Note: the PDK is modified. The flow below ran on ASAP7 with modified .lib files, in which the cells' delays, pin capacitances and power were randomly rescaled. The results are therefore not those of the original ASAP7. The other PDK files (.lef, .gds, wire RC) are unchanged.

File: src/rtl/dual_issue_mem_sequencer.sv
// Memory-stage sequencer for a multi-lane issue bundle: serialises the bundle's
// loads/stores onto a single-port cache in lane order and stalls the pipeline until done.
module dual_issue_mem_sequencer #(
  parameter int LANES = 2,
  parameter int AW    = 32,
  parameter int DW    = 32
) (
  input  logic                  clk,
  input  logic                  reset,
  input  logic                  in_valid,
  input  logic [LANES-1:0]      mem_read,
  input  logic [LANES-1:0]      mem_write,
  input  logic [LANES*AW-1:0]   addr,
  input  logic [LANES*DW-1:0]   wdata,
  output logic                  stall,
  output logic                  out_valid,
  output logic [LANES*DW-1:0]   rdata,
  output logic                  c_req,
  output logic                  c_wen,
  output logic [AW-1:0]         c_addr,
  output logic [DW-1:0]         c_wdata,
  input  logic                  c_ready,
  input  logic                  c_rvalid,
  input  logic [DW-1:0]         c_rdata,
  output logic                  err,
  output logic [1:0]            dbg_state
);

  // Cache handshake: a request transfers on a cycle where c_req and c_ready are
  // both high; until then c_req, c_addr, c_wen and c_wdata stay constant. Each
  // transferred request gets exactly one c_rvalid beat, consumed only in WAIT.

  localparam int LW = (LANES > 1) ? $clog2(LANES) : 1;

  typedef enum logic [1:0] {
    IDLE  = 2'd0,
    ISSUE = 2'd1,
    WAIT  = 2'd2,
    DONE  = 2'd3
  } state_t;

  state_t                state_q, state_d;
  logic [LANES-1:0]      pend_q, pend_clr, store_q, mem_lanes;
  logic [LANES*AW-1:0]   addr_q;
  logic [LANES*DW-1:0]   wdata_q;
  logic [LW-1:0]         cur;
  logic                  start;

  assign mem_lanes = mem_read | mem_write;
  assign start     = in_valid && (|mem_lanes);
  assign dbg_state = state_q;

  // Lowest-index pending lane is always the one in flight (program order).
  always_comb begin
    cur = '0;
    for (int i = LANES - 1; i >= 0; i--) begin
      if (pend_q[i]) cur = LW'(i);
    end
  end

  always_comb begin
    pend_clr = pend_q;
    c_addr   = '0;
    c_wdata  = '0;
    for (int i = 0; i < LANES; i++) begin
      if (LW'(i) == cur) begin
        pend_clr[i] = 1'b0;
        c_addr      = addr_q[i*AW +: AW];
        c_wdata     = wdata_q[i*DW +: DW];
      end
    end
  end

  always_comb begin
    state_d   = state_q;
    stall     = 1'b0;
    out_valid = 1'b0;
    c_req     = 1'b0;
    c_wen     = 1'b0;
    case (state_q)
      IDLE: begin
        stall = start;
        if (start) state_d = ISSUE;
      end
      ISSUE: begin
        stall = 1'b1;
        c_req = 1'b1;
        c_wen = store_q[cur];
        if (c_ready) state_d = WAIT;
      end
      WAIT: begin
        stall = 1'b1;
        if (c_rvalid) state_d = (|pend_clr) ? ISSUE : DONE;
      end
      DONE: begin
        out_valid = 1'b1;
        state_d   = IDLE;
      end
      default: state_d = IDLE;
    endcase
    // Upstream must not see a hold while reset is asserted.
    if (reset) stall = 1'b0;
  end

  always_ff @(posedge clk or posedge reset) begin
    if (reset) begin
      state_q <= IDLE;
      pend_q  <= '0;
      store_q <= '0;
      addr_q  <= '0;
      wdata_q <= '0;
      rdata   <= '0;
      err     <= 1'b0;
    end else begin
      state_q <= state_d;
      if (state_q == IDLE && start) begin
        pend_q  <= mem_lanes;
        store_q <= mem_write;
        addr_q  <= addr;
        wdata_q <= wdata;
      end
      if (state_q == WAIT && c_rvalid) begin
        pend_q <= pend_clr;
        for (int i = 0; i < LANES; i++) begin
          if (LW'(i) == cur && !store_q[i]) rdata[i*DW +: DW] <= c_rdata;
        end
      end
      // A response with nothing outstanding is a cache protocol violation.
      if (c_rvalid && state_q != WAIT) err <= 1'b1;
    end
  end

endmodule

File: config.mk
export PLATFORM = asap7
export DESIGN_NAME = dual_issue_mem_sequencer
export DESIGN_NICKNAME = d
export VERILOG_FILES = /design/src/rtl/dual_issue_mem_sequencer.sv
export SDC_FILE = /design/constraint.sdc
export NUM_CORES = 1
export LEC_CHECK = 0
export BC_NLDM_LIB_FILES = /design/modified/asap7sc7p5t_AO_RVT_FF_nldm_211120.lib /design/modified/asap7sc7p5t_INVBUF_RVT_FF_nldm_220122.lib /design/modified/asap7sc7p5t_OA_RVT_FF_nldm_211120.lib /design/modified/asap7sc7p5t_SIMPLE_RVT_FF_nldm_211120.lib /design/modified/asap7sc7p5t_SEQ_RVT_FF_nldm_220123.lib
export BUFFER_PORTS_ARGS = -buffer_cell BUFx2_ASAP7_75t_R
export CAP_MARGIN = 20
export CORE_ASPECT_RATIO = 0.5
export CORE_MARGIN = 1.2
export CORE_UTILIZATION = 40
export CORNER = BC
export CTS_CLUSTER_DIAMETER = 10
export DETAILED_ROUTE_END_ITERATION = 12
export PLACE_DENSITY_LB_ADDON = 0.2
export SLEW_MARGIN = 15
export SYNTH_ARGS = -nofsm -noshare
export SYNTH_HDL_FRONTEND = slang
export SYNTH_SLANG_ARGS = --single-unit
File: constraint.sdc
# times in ps, capacitances in fF
create_clock -name clk -period 740 [get_ports clk]
set_input_delay 37 -clock clk [delete_from_list [all_inputs] [get_ports clk]]
set_output_delay 37 -clock clk [all_outputs]
set_load 2 [all_outputs]
File: asap7_excerpts/config.mk
# Excerpt of asap7/config.mk
# The design's config.mk overrides what is set with ?=.
export DONT_USE_CELLS          = *x1p*_ASAP7* *xp*_ASAP7*
export DONT_USE_CELLS          += SDF* ICG*
export MIN_ROUTING_LAYER       ?= M2
export MIN_CLK_ROUTING_LAYER   ?= M4
export MAX_ROUTING_LAYER       ?= M7
File: asap7_excerpts/tech.lef
# Excerpt of asap7/lef/asap7_tech_1x_201209.lef
LAYER M1
  TYPE ROUTING ;
  DIRECTION VERTICAL ;
  PITCH 0.036 ;
  WIDTH 0.018 ;
END M1
LAYER M2
  TYPE ROUTING ;
  DIRECTION HORIZONTAL ;
  WIDTH 0.018 ;
  PITCH 0.045 0.036 ;
END M2
LAYER M3
  TYPE ROUTING ;
  DIRECTION VERTICAL ;
  PITCH 0.036 ;
  WIDTH 0.018 ;
END M3
LAYER M4
  TYPE ROUTING ;
  DIRECTION HORIZONTAL ;
  PITCH 0.048 ;
  WIDTH 0.024 ;
END M4
LAYER M5
  TYPE ROUTING ;
  DIRECTION VERTICAL ;
  PITCH 0.048 ;
  WIDTH 0.024 ;
END M5
LAYER M6
  TYPE ROUTING ;
  DIRECTION HORIZONTAL ;
  PITCH 0.064 ;
  WIDTH 0.032 ;
END M6
LAYER M7
  TYPE ROUTING ;
  DIRECTION VERTICAL ;
  PITCH 0.064 ;
  WIDTH 0.032 ;
  TYPE ROUTING ;
  DIRECTION VERTICAL ;
END M7
# Excerpt of asap7/lef/asap7sc7p5t_28_R_1x_220121a.lef
SITE asap7sc7p5t
  CLASS CORE ;
  SIZE 0.054 BY 0.270 ;
END asap7sc7p5t
File: asap7_excerpts/setRC.tcl
# Excerpt of asap7/setRC.tcl
# kohm/um and fF/um, for estimates until the routed wires are extracted.
set_layer_rc -layer M2 -resistance 4.62311E-02 -capacitance 1.84542E-01
set_layer_rc -layer M3 -resistance 3.63251E-02 -capacitance 1.53955E-01
set_layer_rc -layer M4 -resistance 2.03083E-02 -capacitance 1.89434E-01
set_layer_rc -layer M5 -resistance 1.93005E-02 -capacitance 1.71593E-01
set_layer_rc -layer M6 -resistance 1.18619E-02 -capacitance 1.76146E-01
set_layer_rc -layer M7 -resistance 1.25311E-02 -capacitance 1.47030E-01
set_wire_rc -signal -resistance 3.23151E-02 -capacitance 1.73323E-01
set_wire_rc -clock -resistance 5.13971E-02 -capacitance 1.44549E-01
File: asap7_excerpts/modified/cells.lib
/* modified .lib: these are not the original PDK's values */
/* Excerpt of the modified library that the flow read. Cells: for some kinds of gate, the type with
   the most instances after synthesis of run 1. It also covers part of the worst setup path after
   layout of run 1. Delay tables are given for some arcs of that path, cut to the rows and columns
   near its slews and loads. Of an arc's conditions, only those that set its delay on the path are
   kept. Further tables are examples, with their first few index points only. All files have the
   units and conditions of the first. Everything else is left out. */
/* /design/modified/asap7sc7p5t_AO_RVT_FF_nldm_211120.lib (modified) */
library (asap7sc7p5t_AO_RVT_FF_nldm_211120) {
  delay_model : table_lookup;
  capacitive_load_unit (1,ff);
  leakage_power_unit : "1pW";
  time_unit : "1ps";
  voltage_unit : "1V";
  nom_voltage : 0.77;
  lu_table_template (delay_template_7x7_x1) {
    variable_1 : input_net_transition;
    variable_2 : total_output_net_capacitance;
  }
  cell (AOI21x1_ASAP7_75t_R) {
    area : 0.11664;
    leakage_power () {
      value : 135.732;
    }
    pin (Y) {
      direction : output;
      function : "(!A1 * !B) + (!A2 * !B)";
      timing () {
        related_pin : "A1";
        timing_sense : negative_unate;
        timing_type : combinational;
        cell_rise (delay_template_7x7_x1) {
          index_1 ("5, 10");
          index_2 ("0.36, 0.72, 1.44");
          values ( \
            "5.49069, 6.44402, 8.26045", \
            "6.35568, 7.41549, 9.26339" \
          );
        }
      }
    }
    pin (A1) {
      direction : input;
      capacitance : 1.11581;
    }
    pin (A2) {
      direction : input;
      capacitance : 0.980793;
    }
    pin (B) {
      direction : input;
      capacitance : 1.11746;
    }
  }
}
/* /design/modified/asap7sc7p5t_INVBUF_RVT_FF_nldm_220122.lib (modified) */
library (asap7sc7p5t_INVBUF_RVT_FF_nldm_211120) {
  lu_table_template (delay_template_7x7_x1) {
    variable_1 : input_net_transition;
    variable_2 : total_output_net_capacitance;
  }
  cell (BUFx2_ASAP7_75t_R) {
    area : 0.0729;
    leakage_power () {
      value : 101.765;
    }
    pin (Y) {
      direction : output;
      function : "A";
    }
    pin (A) {
      direction : input;
      capacitance : 0.779007;
    }
  }
  cell (BUFx6f_ASAP7_75t_R) {
    area : 0.1458;
    pin (Y) {
      direction : output;
      function : "A";
      timing () {
        related_pin : "A";
        timing_sense : positive_unate;
        timing_type : combinational;
        cell_fall (delay_template_7x7_x1) {
          index_1 ("10, 20, 40, 80, 160, 320");
          index_2 ("46.08, 92.16, 184.32");
          values ( \
            "28.9753, 45.5636, 78.6542", \
            "31.7706, 48.3608, 81.4585", \
            "36.1095, 52.6971, 85.7373", \
            "42.2655, 58.8966, 91.9155", \
            "50.8274, 67.3526, 100.374", \
            "63.4896, 80.0795, 113.081" \
          );
        }
      }
    }
    pin (A) {
      direction : input;
      capacitance : 1.79977;
    }
  }
  cell (INVx1_ASAP7_75t_R) {
    area : 0.04374;
    leakage_power () {
      value : 41.4226;
    }
    pin (Y) {
      direction : output;
      function : "!A";
      timing () {
        related_pin : "A";
        timing_sense : negative_unate;
        timing_type : combinational;
        cell_rise (delay_template_7x7_x1) {
          index_1 ("5, 10, 20");
          index_2 ("0.72, 1.44");
          values ( \
            "6.74396, 9.30826", \
            "8.66312, 11.4919", \
            "11.3791, 15.1365" \
          );
        }
      }
    }
    pin (A) {
      direction : input;
      capacitance : 0.902505;
    }
  }
}
/* /design/modified/asap7sc7p5t_OA_RVT_FF_nldm_211120.lib (modified) */
library (asap7sc7p5t_OA_RVT_FF_nldm_211120) {
  lu_table_template (delay_template_7x7_x1) {
    variable_1 : input_net_transition;
    variable_2 : total_output_net_capacitance;
  }
  power_lut_template (power_template_7x7_x1) {
    variable_1 : input_transition_time;
    variable_2 : total_output_net_capacitance;
  }
  cell (OA21x2_ASAP7_75t_R) {
    area : 0.10206;
    leakage_power () {
      value : 126.681;
    }
    pin (Y) {
      direction : output;
      function : "(A1 * B) + (A2 * B)";
      timing () {
        related_pin : "B";
        timing_sense : positive_unate;
        timing_type : combinational;
        when : "(A1 * !A2)";
        cell_rise (delay_template_7x7_x1) {
          index_1 ("20, 40, 80");
          index_2 ("1.44, 2.88");
          values ( \
            "17.4171, 19.7591", \
            "19.976, 22.3791", \
            "23.6588, 26.1103" \
          );
        }
      }
      internal_power () {
        related_pin : "B";
        when : "(!A1 * A2)";
        rise_power (power_template_7x7_x1) {
          index_1 ("5, 10, 20");
          index_2 ("1.44, 2.88, 5.76");
          values ( \
            "0.141504, 0.148052, 0.15535", \
            "0.137659, 0.143773, 0.151458", \
            "0.134559, 0.138934, 0.141629" \
          );
        }
      }
    }
    pin (A1) {
      direction : input;
      capacitance : 0.69256;
    }
    pin (A2) {
      direction : input;
      capacitance : 0.726309;
    }
    pin (B) {
      direction : input;
      capacitance : 0.71268;
    }
  }
}
/* /design/modified/asap7sc7p5t_SIMPLE_RVT_FF_nldm_211120.lib (modified) */
library (asap7sc7p5t_SIMPLE_RVT_FF_nldm_250407) {
  lu_table_template (delay_template_7x7) {
    variable_1 : input_net_transition;
    variable_2 : total_output_net_capacitance;
  }
  power_lut_template (power_template_7x7) {
    variable_1 : input_transition_time;
    variable_2 : total_output_net_capacitance;
  }
  cell (AND3x1_ASAP7_75t_R) {
    area : 0.08748;
    cell_leakage_power : 106.396;
    leakage_power () {
      value : 106.396;
    }
    pin (Y) {
      direction : output;
      function : "(A * B * C)";
    }
    pin (A) {
      direction : input;
      capacitance : 0.692521;
    }
    pin (B) {
      direction : input;
      capacitance : 0.649194;
    }
    pin (C) {
      direction : input;
      capacitance : 0.684142;
    }
  }
  cell (AND3x4_ASAP7_75t_R) {
    area : 0.20412;
    pin (Y) {
      direction : output;
      function : "(A * B * C)";
      timing () {
        related_pin : "B";
        timing_sense : positive_unate;
        timing_type : combinational;
        cell_rise (delay_template_7x7) {
          index_1 ("20, 40, 80, 160");
          index_2 ("2.88, 5.76");
          values ( \
            "33.8514, 38.0876", \
            "38.5325, 42.8547", \
            "44.9101, 49.3606", \
            "52.5043, 57.2649" \
          );
        }
      }
    }
    pin (A) {
      direction : input;
      capacitance : 1.15038;
    }
    pin (B) {
      direction : input;
      capacitance : 1.10315;
    }
    pin (C) {
      direction : input;
      capacitance : 1.14076;
    }
  }
  cell (NAND2x1_ASAP7_75t_R) {
    area : 0.08748;
    cell_leakage_power : 71.5623;
    leakage_power () {
      value : 71.5623;
    }
    pin (Y) {
      direction : output;
      function : "(!A) + (!B)";
      timing () {
        related_pin : "B";
        timing_sense : negative_unate;
        timing_type : combinational;
        cell_rise (delay_template_7x7) {
          index_1 ("80, 160, 320");
          index_2 ("0.72, 1.44, 2.88");
          values ( \
            "31.3893, 39.679, 52.7768", \
            "44.4666, 55.132, 72.5751", \
            "65.6209, 79.7366, 102.389" \
          );
        }
      }
      internal_power () {
        related_pin : "B";
        rise_power (power_template_7x7) {
          index_1 ("5, 10");
          index_2 ("0.72, 1.44, 2.88");
          values ( \
            "0.196834, 0.215203, 0.232011", \
            "0.179524, 0.195461, 0.213999" \
          );
        }
      }
    }
    pin (A) {
      direction : input;
      capacitance : 0.971082;
    }
    pin (B) {
      direction : input;
      capacitance : 0.972495;
    }
  }
  cell (NAND2x2_ASAP7_75t_R) {
    area : 0.1458;
    pin (Y) {
      direction : output;
      function : "(!A) + (!B)";
      timing () {
        related_pin : "B";
        timing_sense : negative_unate;
        timing_type : combinational;
        cell_fall (delay_template_7x7) {
          index_1 ("10, 20, 40");
          index_2 ("1.44, 2.88, 5.76");
          values ( \
            "10.8993, 14.0829, 19.3048", \
            "13.1819, 17.3854, 24.0527", \
            "15.7641, 21.3805, 30.2378" \
          );
        }
      }
    }
    pin (A) {
      direction : input;
      capacitance : 1.88918;
    }
    pin (B) {
      direction : input;
      capacitance : 1.99958;
    }
  }
  cell (NOR2x1_ASAP7_75t_R) {
    area : 0.08748;
    cell_leakage_power : 65.5982;
    leakage_power () {
      value : 65.5982;
    }
    pin (Y) {
      direction : output;
      function : "(!A * !B)";
      timing () {
        related_pin : "A";
        timing_sense : negative_unate;
        timing_type : combinational;
        cell_rise (delay_template_7x7) {
          index_1 ("5, 10");
          index_2 ("0.72, 1.44, 2.88");
          values ( \
            "6.17799, 7.89804, 11.2622", \
            "7.28769, 9.06264, 12.4437" \
          );
        }
      }
    }
    pin (A) {
      direction : input;
      capacitance : 1.10033;
    }
    pin (B) {
      direction : input;
      capacitance : 1.11523;
    }
  }
  cell (OR3x1_ASAP7_75t_R) {
    area : 0.08748;
    cell_leakage_power : 74.2628;
    leakage_power () {
      value : 74.2628;
    }
    pin (Y) {
      direction : output;
      function : "(A) + (B) + (C)";
      timing () {
        related_pin : "A";
        timing_sense : positive_unate;
        timing_type : combinational;
        cell_rise (delay_template_7x7) {
          index_1 ("5, 10, 20");
          index_2 ("0.72, 1.44");
          values ( \
            "9.58611, 11.5835", \
            "10.9365, 12.9364", \
            "12.7811, 14.8097" \
          );
        }
      }
    }
    pin (A) {
      direction : input;
      capacitance : 0.647158;
    }
    pin (B) {
      direction : input;
      capacitance : 0.607055;
    }
    pin (C) {
      direction : input;
      capacitance : 0.639805;
    }
  }
  cell (TIEHIx1_ASAP7_75t_R) {
    area : 0.04374;
    cell_leakage_power : 0.985924;
    leakage_power () {
      value : 0.985924;
    }
    pin (H) {
      direction : output;
      function : "1";
    }
  }
}
/* /design/modified/asap7sc7p5t_SEQ_RVT_FF_nldm_220123.lib (modified) */
library (asap7sc7p5t_SEQ_RVT_FF_nldm_220123) {
  lu_table_template (delay_template_7x7) {
    variable_1 : input_net_transition;
    variable_2 : total_output_net_capacitance;
  }
  power_lut_template (passive_power_template_7x1) {
    variable_1 : input_transition_time;
  }
  cell (DFFASRHQNx1_ASAP7_75t_R) {
    area : 0.37908;
    leakage_power () {
      value : 381.342;
    }
    pin (QN) {
      direction : output;
      function : "IQN";
      timing () {
        related_pin : "CLK";
        timing_sense : non_unate;
        timing_type : rising_edge;
        cell_rise (delay_template_7x7) {
          index_1 ("10, 20, 40");
          index_2 ("5.76, 11.52, 23.04");
          values ( \
            "52.9086, 68.0886, 96.3488", \
            "55.4025, 70.5768, 98.8374", \
            "59.0159, 74.184, 102.462" \
          );
        }
      }
    }
    pin (CLK) {
      direction : input;
      capacitance : 0.573593;
      internal_power () {
        when : "(!D * !RESETN * !SETN * !QN)";
        rise_power (passive_power_template_7x1) {
          index_1 ("5, 10");
          values ( \
            "0.324465, 0.31977" \
          );
        }
      }
    }
    pin (D) {
      direction : input;
      capacitance : 0.710709;
    }
    pin (RESETN) {
      direction : input;
      capacitance : 0.915316;
    }
    pin (SETN) {
      direction : input;
      capacitance : 1.32748;
    }
    ff (IQN,IQNN) {
      clear : "!SETN";
      clocked_on : "CLK";
      next_state : "!D";
      preset : "!RESETN";
    }
  }
}
The following results are with the modified .lib, not the original.
== Use of the excerpt's cells after synthesis of run 1 ==
Cells by type
  DFFASRHQNx1: number 199, total area 75.437 um^2
  OA21x2: number 195, total area 19.902 um^2
  NAND2x1: number 167, total area 14.609 um^2
  INVx1: number 73, total area 3.193 um^2
  AND3x1: number 65, total area 5.686 um^2
  AOI21x1: number 64, total area 7.465 um^2
  BUFx2: number 55, total area 4.010 um^2
  NOR2x1: number 3, total area 0.262 um^2
  OR3x1: number 3, total area 0.262 um^2
  AND3x4: number 1, total area 0.204 um^2
  NAND2x2: number 1, total area 0.146 um^2
  TIEHIx1: number 1, total area 0.044 um^2
  other types (9): number 57, total area 5.205 um^2
  total: number 884, total area 136.425 um^2

== Slew, load and delay along the final worst setup path of run 1 ==
With extracted wires. A load is pins plus wire; the timer also models wire resistance, so a delay can differ from the table's value at that load.
Launch
  path type: register to register
  clock arrival at the launching flip-flop: 59.3 ps
Arc by arc
  DFFASRHQNx1: timing arc CLK to QN, edge in and out rise to rise, input wire delay 0.0 ps, input transition 11.2 ps, load 8.14 fF, cell delay 59.1 ps
  AND3x4: timing arc B to Y, edge in and out rise to rise, input wire delay 0.7 ps, input transition 54.8 ps, load 3.66 fF, cell delay 42.0 ps
  NAND2x2: timing arc B to Y, edge in and out rise to fall, input wire delay 0.3 ps, input transition 18.0 ps, load 2.83 fF, cell delay 16.5 ps
  BUFx6f: timing arc A to Y, edge in and out fall to fall, input wire delay 0.2 ps, input transition 21.0 ps, load 82.46 fF, cell delay 21.2 ps
  BUFx6f: timing arc A to Y, edge in and out fall to fall, input wire delay 75.5 ps, input transition 239.1 ps, load 130.29 fF, cell delay 58.8 ps
  NAND2x1: timing arc B to Y, edge in and out fall to rise, input wire delay 53.6 ps, input transition 194.3 ps, load 0.91 fF, cell delay 52.0 ps
  OA21x2: timing arc B to Y, edge in and out rise to rise, input wire delay 0.1 ps, input transition 57.0 ps, load 0.93 fF, cell delay 20.7 ps
At the end point
  arrival time: 459.9 ps
  required time: 786.8 ps
  setup slack: 326.9 ps

The following results are with the modified .lib, not the original.
==> results of run 1 <==
==> sequential cells by signal, indices dropped and copies added (netlist names) <==
register,count
err,1
dbg_state,2
rdata,64
wdata_q,64
addr_q,64
store_q,2
pend_q,2
==> per-layer routing <==
layer | part of all wire | wire length (um) | up-vias | global-route usage
M1 | - | - | 4279 | -
M2 | 0.33 | 1130 | 6225 | 0.188
M3 | 0.52 | 1810 | 692 | 0.203
M4 | 0.074 | 257 | 259 | 0.0261
M5 | 0.080 | 280 | 0 | 0.0491
M6 | 0 | 0 | 0 | 0
M7 | 0 | 0 | - | 0
==> worst min path at each step <==
stage	end	slack, ps
after detailed placement	addr_q[40]	50
final	addr_q[27]	3
after global placement	addr_q[40]	51
after CTS	addr_q[56]	-11
after global routing	addr_q[21]	0.04
after floorplan	err	40
==> stage by stage <==
| step | power, mW | hold WS (ps) |
|---|---|---|
| after CTS | 2.23 | -11.2 |
| after global routing | 2.31 | 0.0403 |
| final | 2.23 | 2.95 |
| after floorplan | 1.55 | 39.9 |
| after detailed placement | 1.80 | 50.4 |
| after global placement | 1.79 | 50.6 |
==> power groups by stage <==
stage	Sequential [mW]	Combinational (mW)	Clock (mW)
global placement	0.842	0.952	0
detailed placement	0.844	0.959	0
finish	0.836	0.999	0.396
floorplan	0.837	0.716	0
global route	0.848	1.05	0.414
CTS	0.837	0.995	0.402
==> timing repair <==
action / CTS / global route
gates resized for setup: 0 / 0
endpoints found under the hold margin: 196 / 19
hold buffers: 297 / 26
==> worst register-to-register path, stage by stage, from the launching register on <==
cell         delay [ps]
DFFASRHQNx1          59
AND3x4               43
NAND2x2              17
BUFx6f               21
BUFx6f              134
NAND2x1             106
OA21x2               21
==> layout make-up <==
cell class	instances	area, sq um
Multi-Input combinational cell	546	52.9
Clock buffer	17	5.31
Tie cell	199	8.70
Fill cell	1740	133
Timing Repair Buffer	636	47.0
Clock inverter	15	1.30
Inverter	73	3.28
Tap cell	118	3.44
Sequential cell	199	75.4
==> logic make-up after synthesis <==
group                  count (synthesis)
AOI/OAI and AO/OA                    301
and+or+nand+nor                      245
DFF                                  199
buffers and inverters                138
other                                  1
==> cells in the final DEF (no fill, tap or decap), types with 2 or more instances in the layout <==
master and n:
AND3x1 65, AO21x1 37, INVx1 71, NOR2x1 3, INVx2 2, TIEHIx1 199
DFFASRHQNx1 199, OR3x1 3, AOI21x1 64, NAND2x1 166, AND2x2 2, OAI21x1 2
NAND2x2 2, BUFx16f 16, BUFx3 6, BUFx6f 3, INVx6 3, OA21x2 195
INVx5 3, BUFx2 626, OA211x2 3, INVx3 6, INVx4 3
==> impl_metrics.json, run 1 <==
{
  "post-place-cells": 1447,
  "avgSynthCellArea_sq_um": 0.154,
  "power_switching_mw": 0.910,
  "drv_cap": 0,
  "timing.final.ws_setup_ps": 327,
  "drive_gt1_frac": 0.519,
  "ant_nets": 0,
  "drt_iter0_markers": 225,
  "grt_pass1_vias": 11200,
  "fin_nets": 1841,
  "clk_latency_ps": 61,
  "drc": 0,
  "yosysMostFrequentCell": "DFFASRHQNx1",
  "num_rows": 47,
  "path_class": "reg2reg",
  "place_area_sq_um": 167,
  "netlist.area_leader.share": 0.553,
  "critical_path.max_fanout": 134,
  "path_common_cell": "BUFx6f",
  "firstDrtPassIters": 3,
  "slew_violations": 0,
  "synth_area_leaders": "DFFASRHQNx1 55%, OA21x2 15%, NAND2x1 11%",
  "initial_core_util": 0.413,
  "ir_drop_uv": 3360,
  "cts_setup_buffers": 0,
  "final-instance-count-excl-fill": 1803,
  "yosysSeqAreaShare": 0.553,
  "synth-simple-area-share": 0.159,
  "hpwl_um": 2310,
  "place_worst_setup_slack_ps": 362,
  "crit_path_cell_trace": "AND3x4, NAND2x2, BUFx6f, BUFx6f, NAND2x1, OA21x2",
  "ys_warn_count": 1,
  "cp-end-kind": "flip-flop",
  "synth-main-ff-cell": "DFFASRHQNx1",
  "diodes": 0,
  "power_density_nw_per_um2": 11300,
  "cp_slowest_cell": "DFFASRHQNx1",
  "critPathArrivalTime_ps": 460,
  "p_clk_frac": 0.178,
  "crit_path_max_incr_delay_ps": 59,
  "async_flop_share": 1.00,
  "reg2reg_to": "wdata_q[6]",
  "synth-compound-area-share": 0.229,
  "path_delay_family": "simple AND/OR/NAND/NOR gates",
  "seq_power_share": 0.375,
  "die_h_um": 15.5,
  "die_x_um": 28.5,
  "rr_worst_depth": 6,
  "critical_path_required_ps": 787,
  "fin_tns_setup_ps": 0,
  "cp-startpoint": "dbg_state[0]",
  "worst_pin_slew_ps": 283,
  "cts_buffers": 17,
  "cp.depth": 6,
  "finalHoldViolCount": 0,
  "stdcell_area_sq_um": 197,
  "cts_tree": "built",
  "clk_pin_slew_worst_paths_ps": 11,
  "syn_inst": 884,
  "grt_pass1_wl_um": 5540,
  "worstHoldPathCells": 3,
  "fin_util": 0.598,
  "leakage_nw": 139,
  "cts_root_buffer": "BUFx8",
  "rsz0062_at_grt": "no",
  "r2r_slack_ps": 327,
  "finalSetupViolations": 0,
  "fmax_mhz": 2420,
  "p_comb_frac": 0.448,
  "grt.total_usage": 0.0954,
  "overflow": 0,
  "grt_max_degree": 135,
  "synthTopCellsByCount": "199 x DFFASRHQNx1, 195 x OA21x2, 167 x NAND2x1",
  "area_growth_pct": 44.7,
  "outcome": "complete, no violations",
  "cts_buffer_depth": 2,
  "internal-power_mw": 1.32,
  "maxSlewHeadroom": 0.116,
  "critPathBufInv": 2,
  "start_kind": "flip-flop",
  "synth_comb_area_leader": "compound AO/OA/AOI/OAI gates",
  "synth_cell_types": 21,
  "htreeDepth": 4,
  "yosysTopAreaCell": "DFFASRHQNx1",
  "min_period_over_period": 0.558,
  "wl_per_cell_um": 1.93,
  "min-delay-start": "addr[27]",
  "routabilityCongestion": 0.570,
  "min_period_ps": 413,
  "wl_um": 3480,
  "synth_xor_area_frac": 0,
  "core_sq_um": 330,
  "clock_skew_ps": 4.94,
  "cts_sinks": 199,
  "ios": 304,
  "worstHoldPathType": "in2reg",
  "ys_seq_elements": 199,
  "syn-cell-area_sq_um": 136,
  "switching_share": 0.408,
  "io_buffers": 303,
  "vias": 11500,
  "crit_end": "wdata_q[6]",
  "detail_route.vias_per_cell": 6.35,
  "rr_startpoint": "dbg_state[0]",
  "yosys.area_share.adder": 0,
  "die_area_sq_um": 441
}
(Power assumes the default switching activity.)
==> inputs of run 2 (changes only) <==
clock period = 350 ps   (was 740 ps; I/O delays follow)
The following results are with the modified .lib, not the original.
==> run 2 against run 1 <==
Against the previous run: critical path type unchanged; largest cell class unchanged; via count grew 13%; non-clock buffer count grew 297; total power grew 130%; critical path depth is the same; clock power grew 110%; the run now ends with hold timing, setup timing unresolved; flip-flop and latch count is the same.
==> impl_metrics.json, run 2 (synthesized netlist as in run 1, its figures left out) <==
{
  "io_buffers": 303,
  "start_kind": "flip-flop",
  "crit_path_max_incr_delay_ps": 62,
  "routabilityCongestion": 0.568,
  "ant_nets": 0,
  "cp-end-kind": "flip-flop",
  "finalHoldViolCount": 12,
  "ctsHoldBuffers": 300,
  "power_density_nw_per_um2": 23600,
  "fmax_mhz": 2830,
  "grt_max_degree": 129,
  "vias": 13000,
  "leakage_nw": 157,
  "cp_slowest_cell": "NAND2x1",
  "crit_path_cell_trace": "AND3x4, NAND2x2, BUFx24, NAND2x1, OA21x2, BUFx2",
  "stdcell_area_sq_um": 219,
  "grt.total_usage": 0.100,
  "die_area_sq_um": 441,
  "path_class": "reg2reg",
  "fin_util": 0.664,
  "wl_per_cell_um": 1.87,
  "diodes": 0,
  "violations": "hold timing, setup timing",
  "reg_top3": "addr_q: 64 flops, rdata: 64 flops, wdata_q: 64 flops",
  "die_h_um": 15.5,
  "clock_skew_ps": 6.41,
  "cts_buffers": 17,
  "num_rows": 47,
  "detail_route.vias_per_cell": 6.17,
  "path_delay_family": "simple AND/OR/NAND/NOR gates",
  "die_x_um": 28.5,
  "place_area_sq_um": 168,
  "core_sq_um": 330,
  "hold_ws_ps": -9.81,
  "cts.repair.resized": 0,
  "worst_pin_slew_ps": 270,
  "ios": 304,
  "timing.final.ws_setup_ps": -3.52,
  "slew_violations": 0,
  "overflow": 0,
  "min_period_over_period": 1.01,
  "drc": 0,
  "firstDrtPassIters": 4,
  "drive_gt1_frac": 0.591,
  "clk_latency_ps": 63,
  "ir_drop_uv": 11400,
  "rsz0062_at_grt": "no",
  "layout_commonest_cell": "BUFx2",
  "hpwl_um": 2360,
  "critPathBufInv": 2,
  "drv_cap": 0,
  "cts_sinks": 199,
  "maxSlewHeadroom": 0.157,
  "cts_setup_buffers": 0,
  "grt_pass1_vias": 11300,
  "initial_core_util": 0.413,
  "worstHoldPathType": "in2async",
  "outcome": "complete, but fails checks",
  "critical_path.max_fanout": 128,
  "fin_nets": 2138,
  "grt_pass1_wl_um": 5780,
  "area_growth_pct": 60.6,
  "cts_root_buffer": "BUFx8",
  "drt_iter0_markers": 306,
  "finalSetupViolations": 12,
  "final_cell_mix": "918 x BUFx2, 199 x DFFASRHQNx1, 199 x TIEHIx1",
  "cts_tree": "built",
  "wl_um": 3930,
  "critical_path_required_ps": 399,
  "cts_buffer_depth": 2,
  "min_period_ps": 354,
  "clk_pin_slew_worst_paths_ps": 14,
  "critPathArrivalTime_ps": 403,
  "htreeDepth": 4,
  "power_mw": 5.17
}
-- run 2: metrics by stage --
stage	TNS, ps	std cells	setup slack, ps
floorplan	0	1082	32.4
global placement	0	1454	93.8
detailed placement	0	1454	101
CTS	0	1786	75.0
global route	0	2100	51.4
finish	-24.4	2100	-3.52
-- run 2: final cells by class --
class | instances | area, sq um
Fill cell | 1596 | 111
Sequential cell | 199 | 75.4
Timing Repair Buffer | 933 | 68.9
Multi-Input combinational cell | 546 | 52.9
Tie cell | 199 | 8.70
Clock buffer | 18 | 5.38
Tap cell | 118 | 3.44
Inverter | 73 | 3.28
Clock inverter | 14 | 1.11
-- run 2: worst paths after layout --
check	startpoint	end	slack (ps)	cells past startpoint
min	reset	addr_q[60]	-10	4
min in group clk	wdata[34]	wdata_q[34]	-0.5	5
min reg2reg	rdata[46]	rdata[46]	52	2
max	dbg_state[0]	wdata_q[25]	-4	6
max reg2reg	dbg_state[0]	wdata_q[25]	-4	6
max in group asynchronous	reset	wdata_q[22]	178	5
-- run 2: tightest hold or removal path: stages --
cell   delay, ps
BUFx2         10
BUFx2         11
BUFx2         15
INVx6         25
-- run 2: metal layers --
metal / global-route usage / vias up / wire length, um
M5: 0.0436 / 0 / 283
M7: 0 / - / 0
M6: 0 / 0 / 0
M2: 0.195 / 6990 / 1220
M1: - / 4873 / -
M3: 0.223 / 810 / 2140
M4: 0.0261 / 285 / 281
-- run 2: power breakdown --
part           internal (mW)  switching [mW]  total [mW]  leakage [nW]
logic                   1.22            1.34        2.56           100
registers               1.47           0.310        1.78          49.0
clock network          0.395           0.437       0.831          7.33
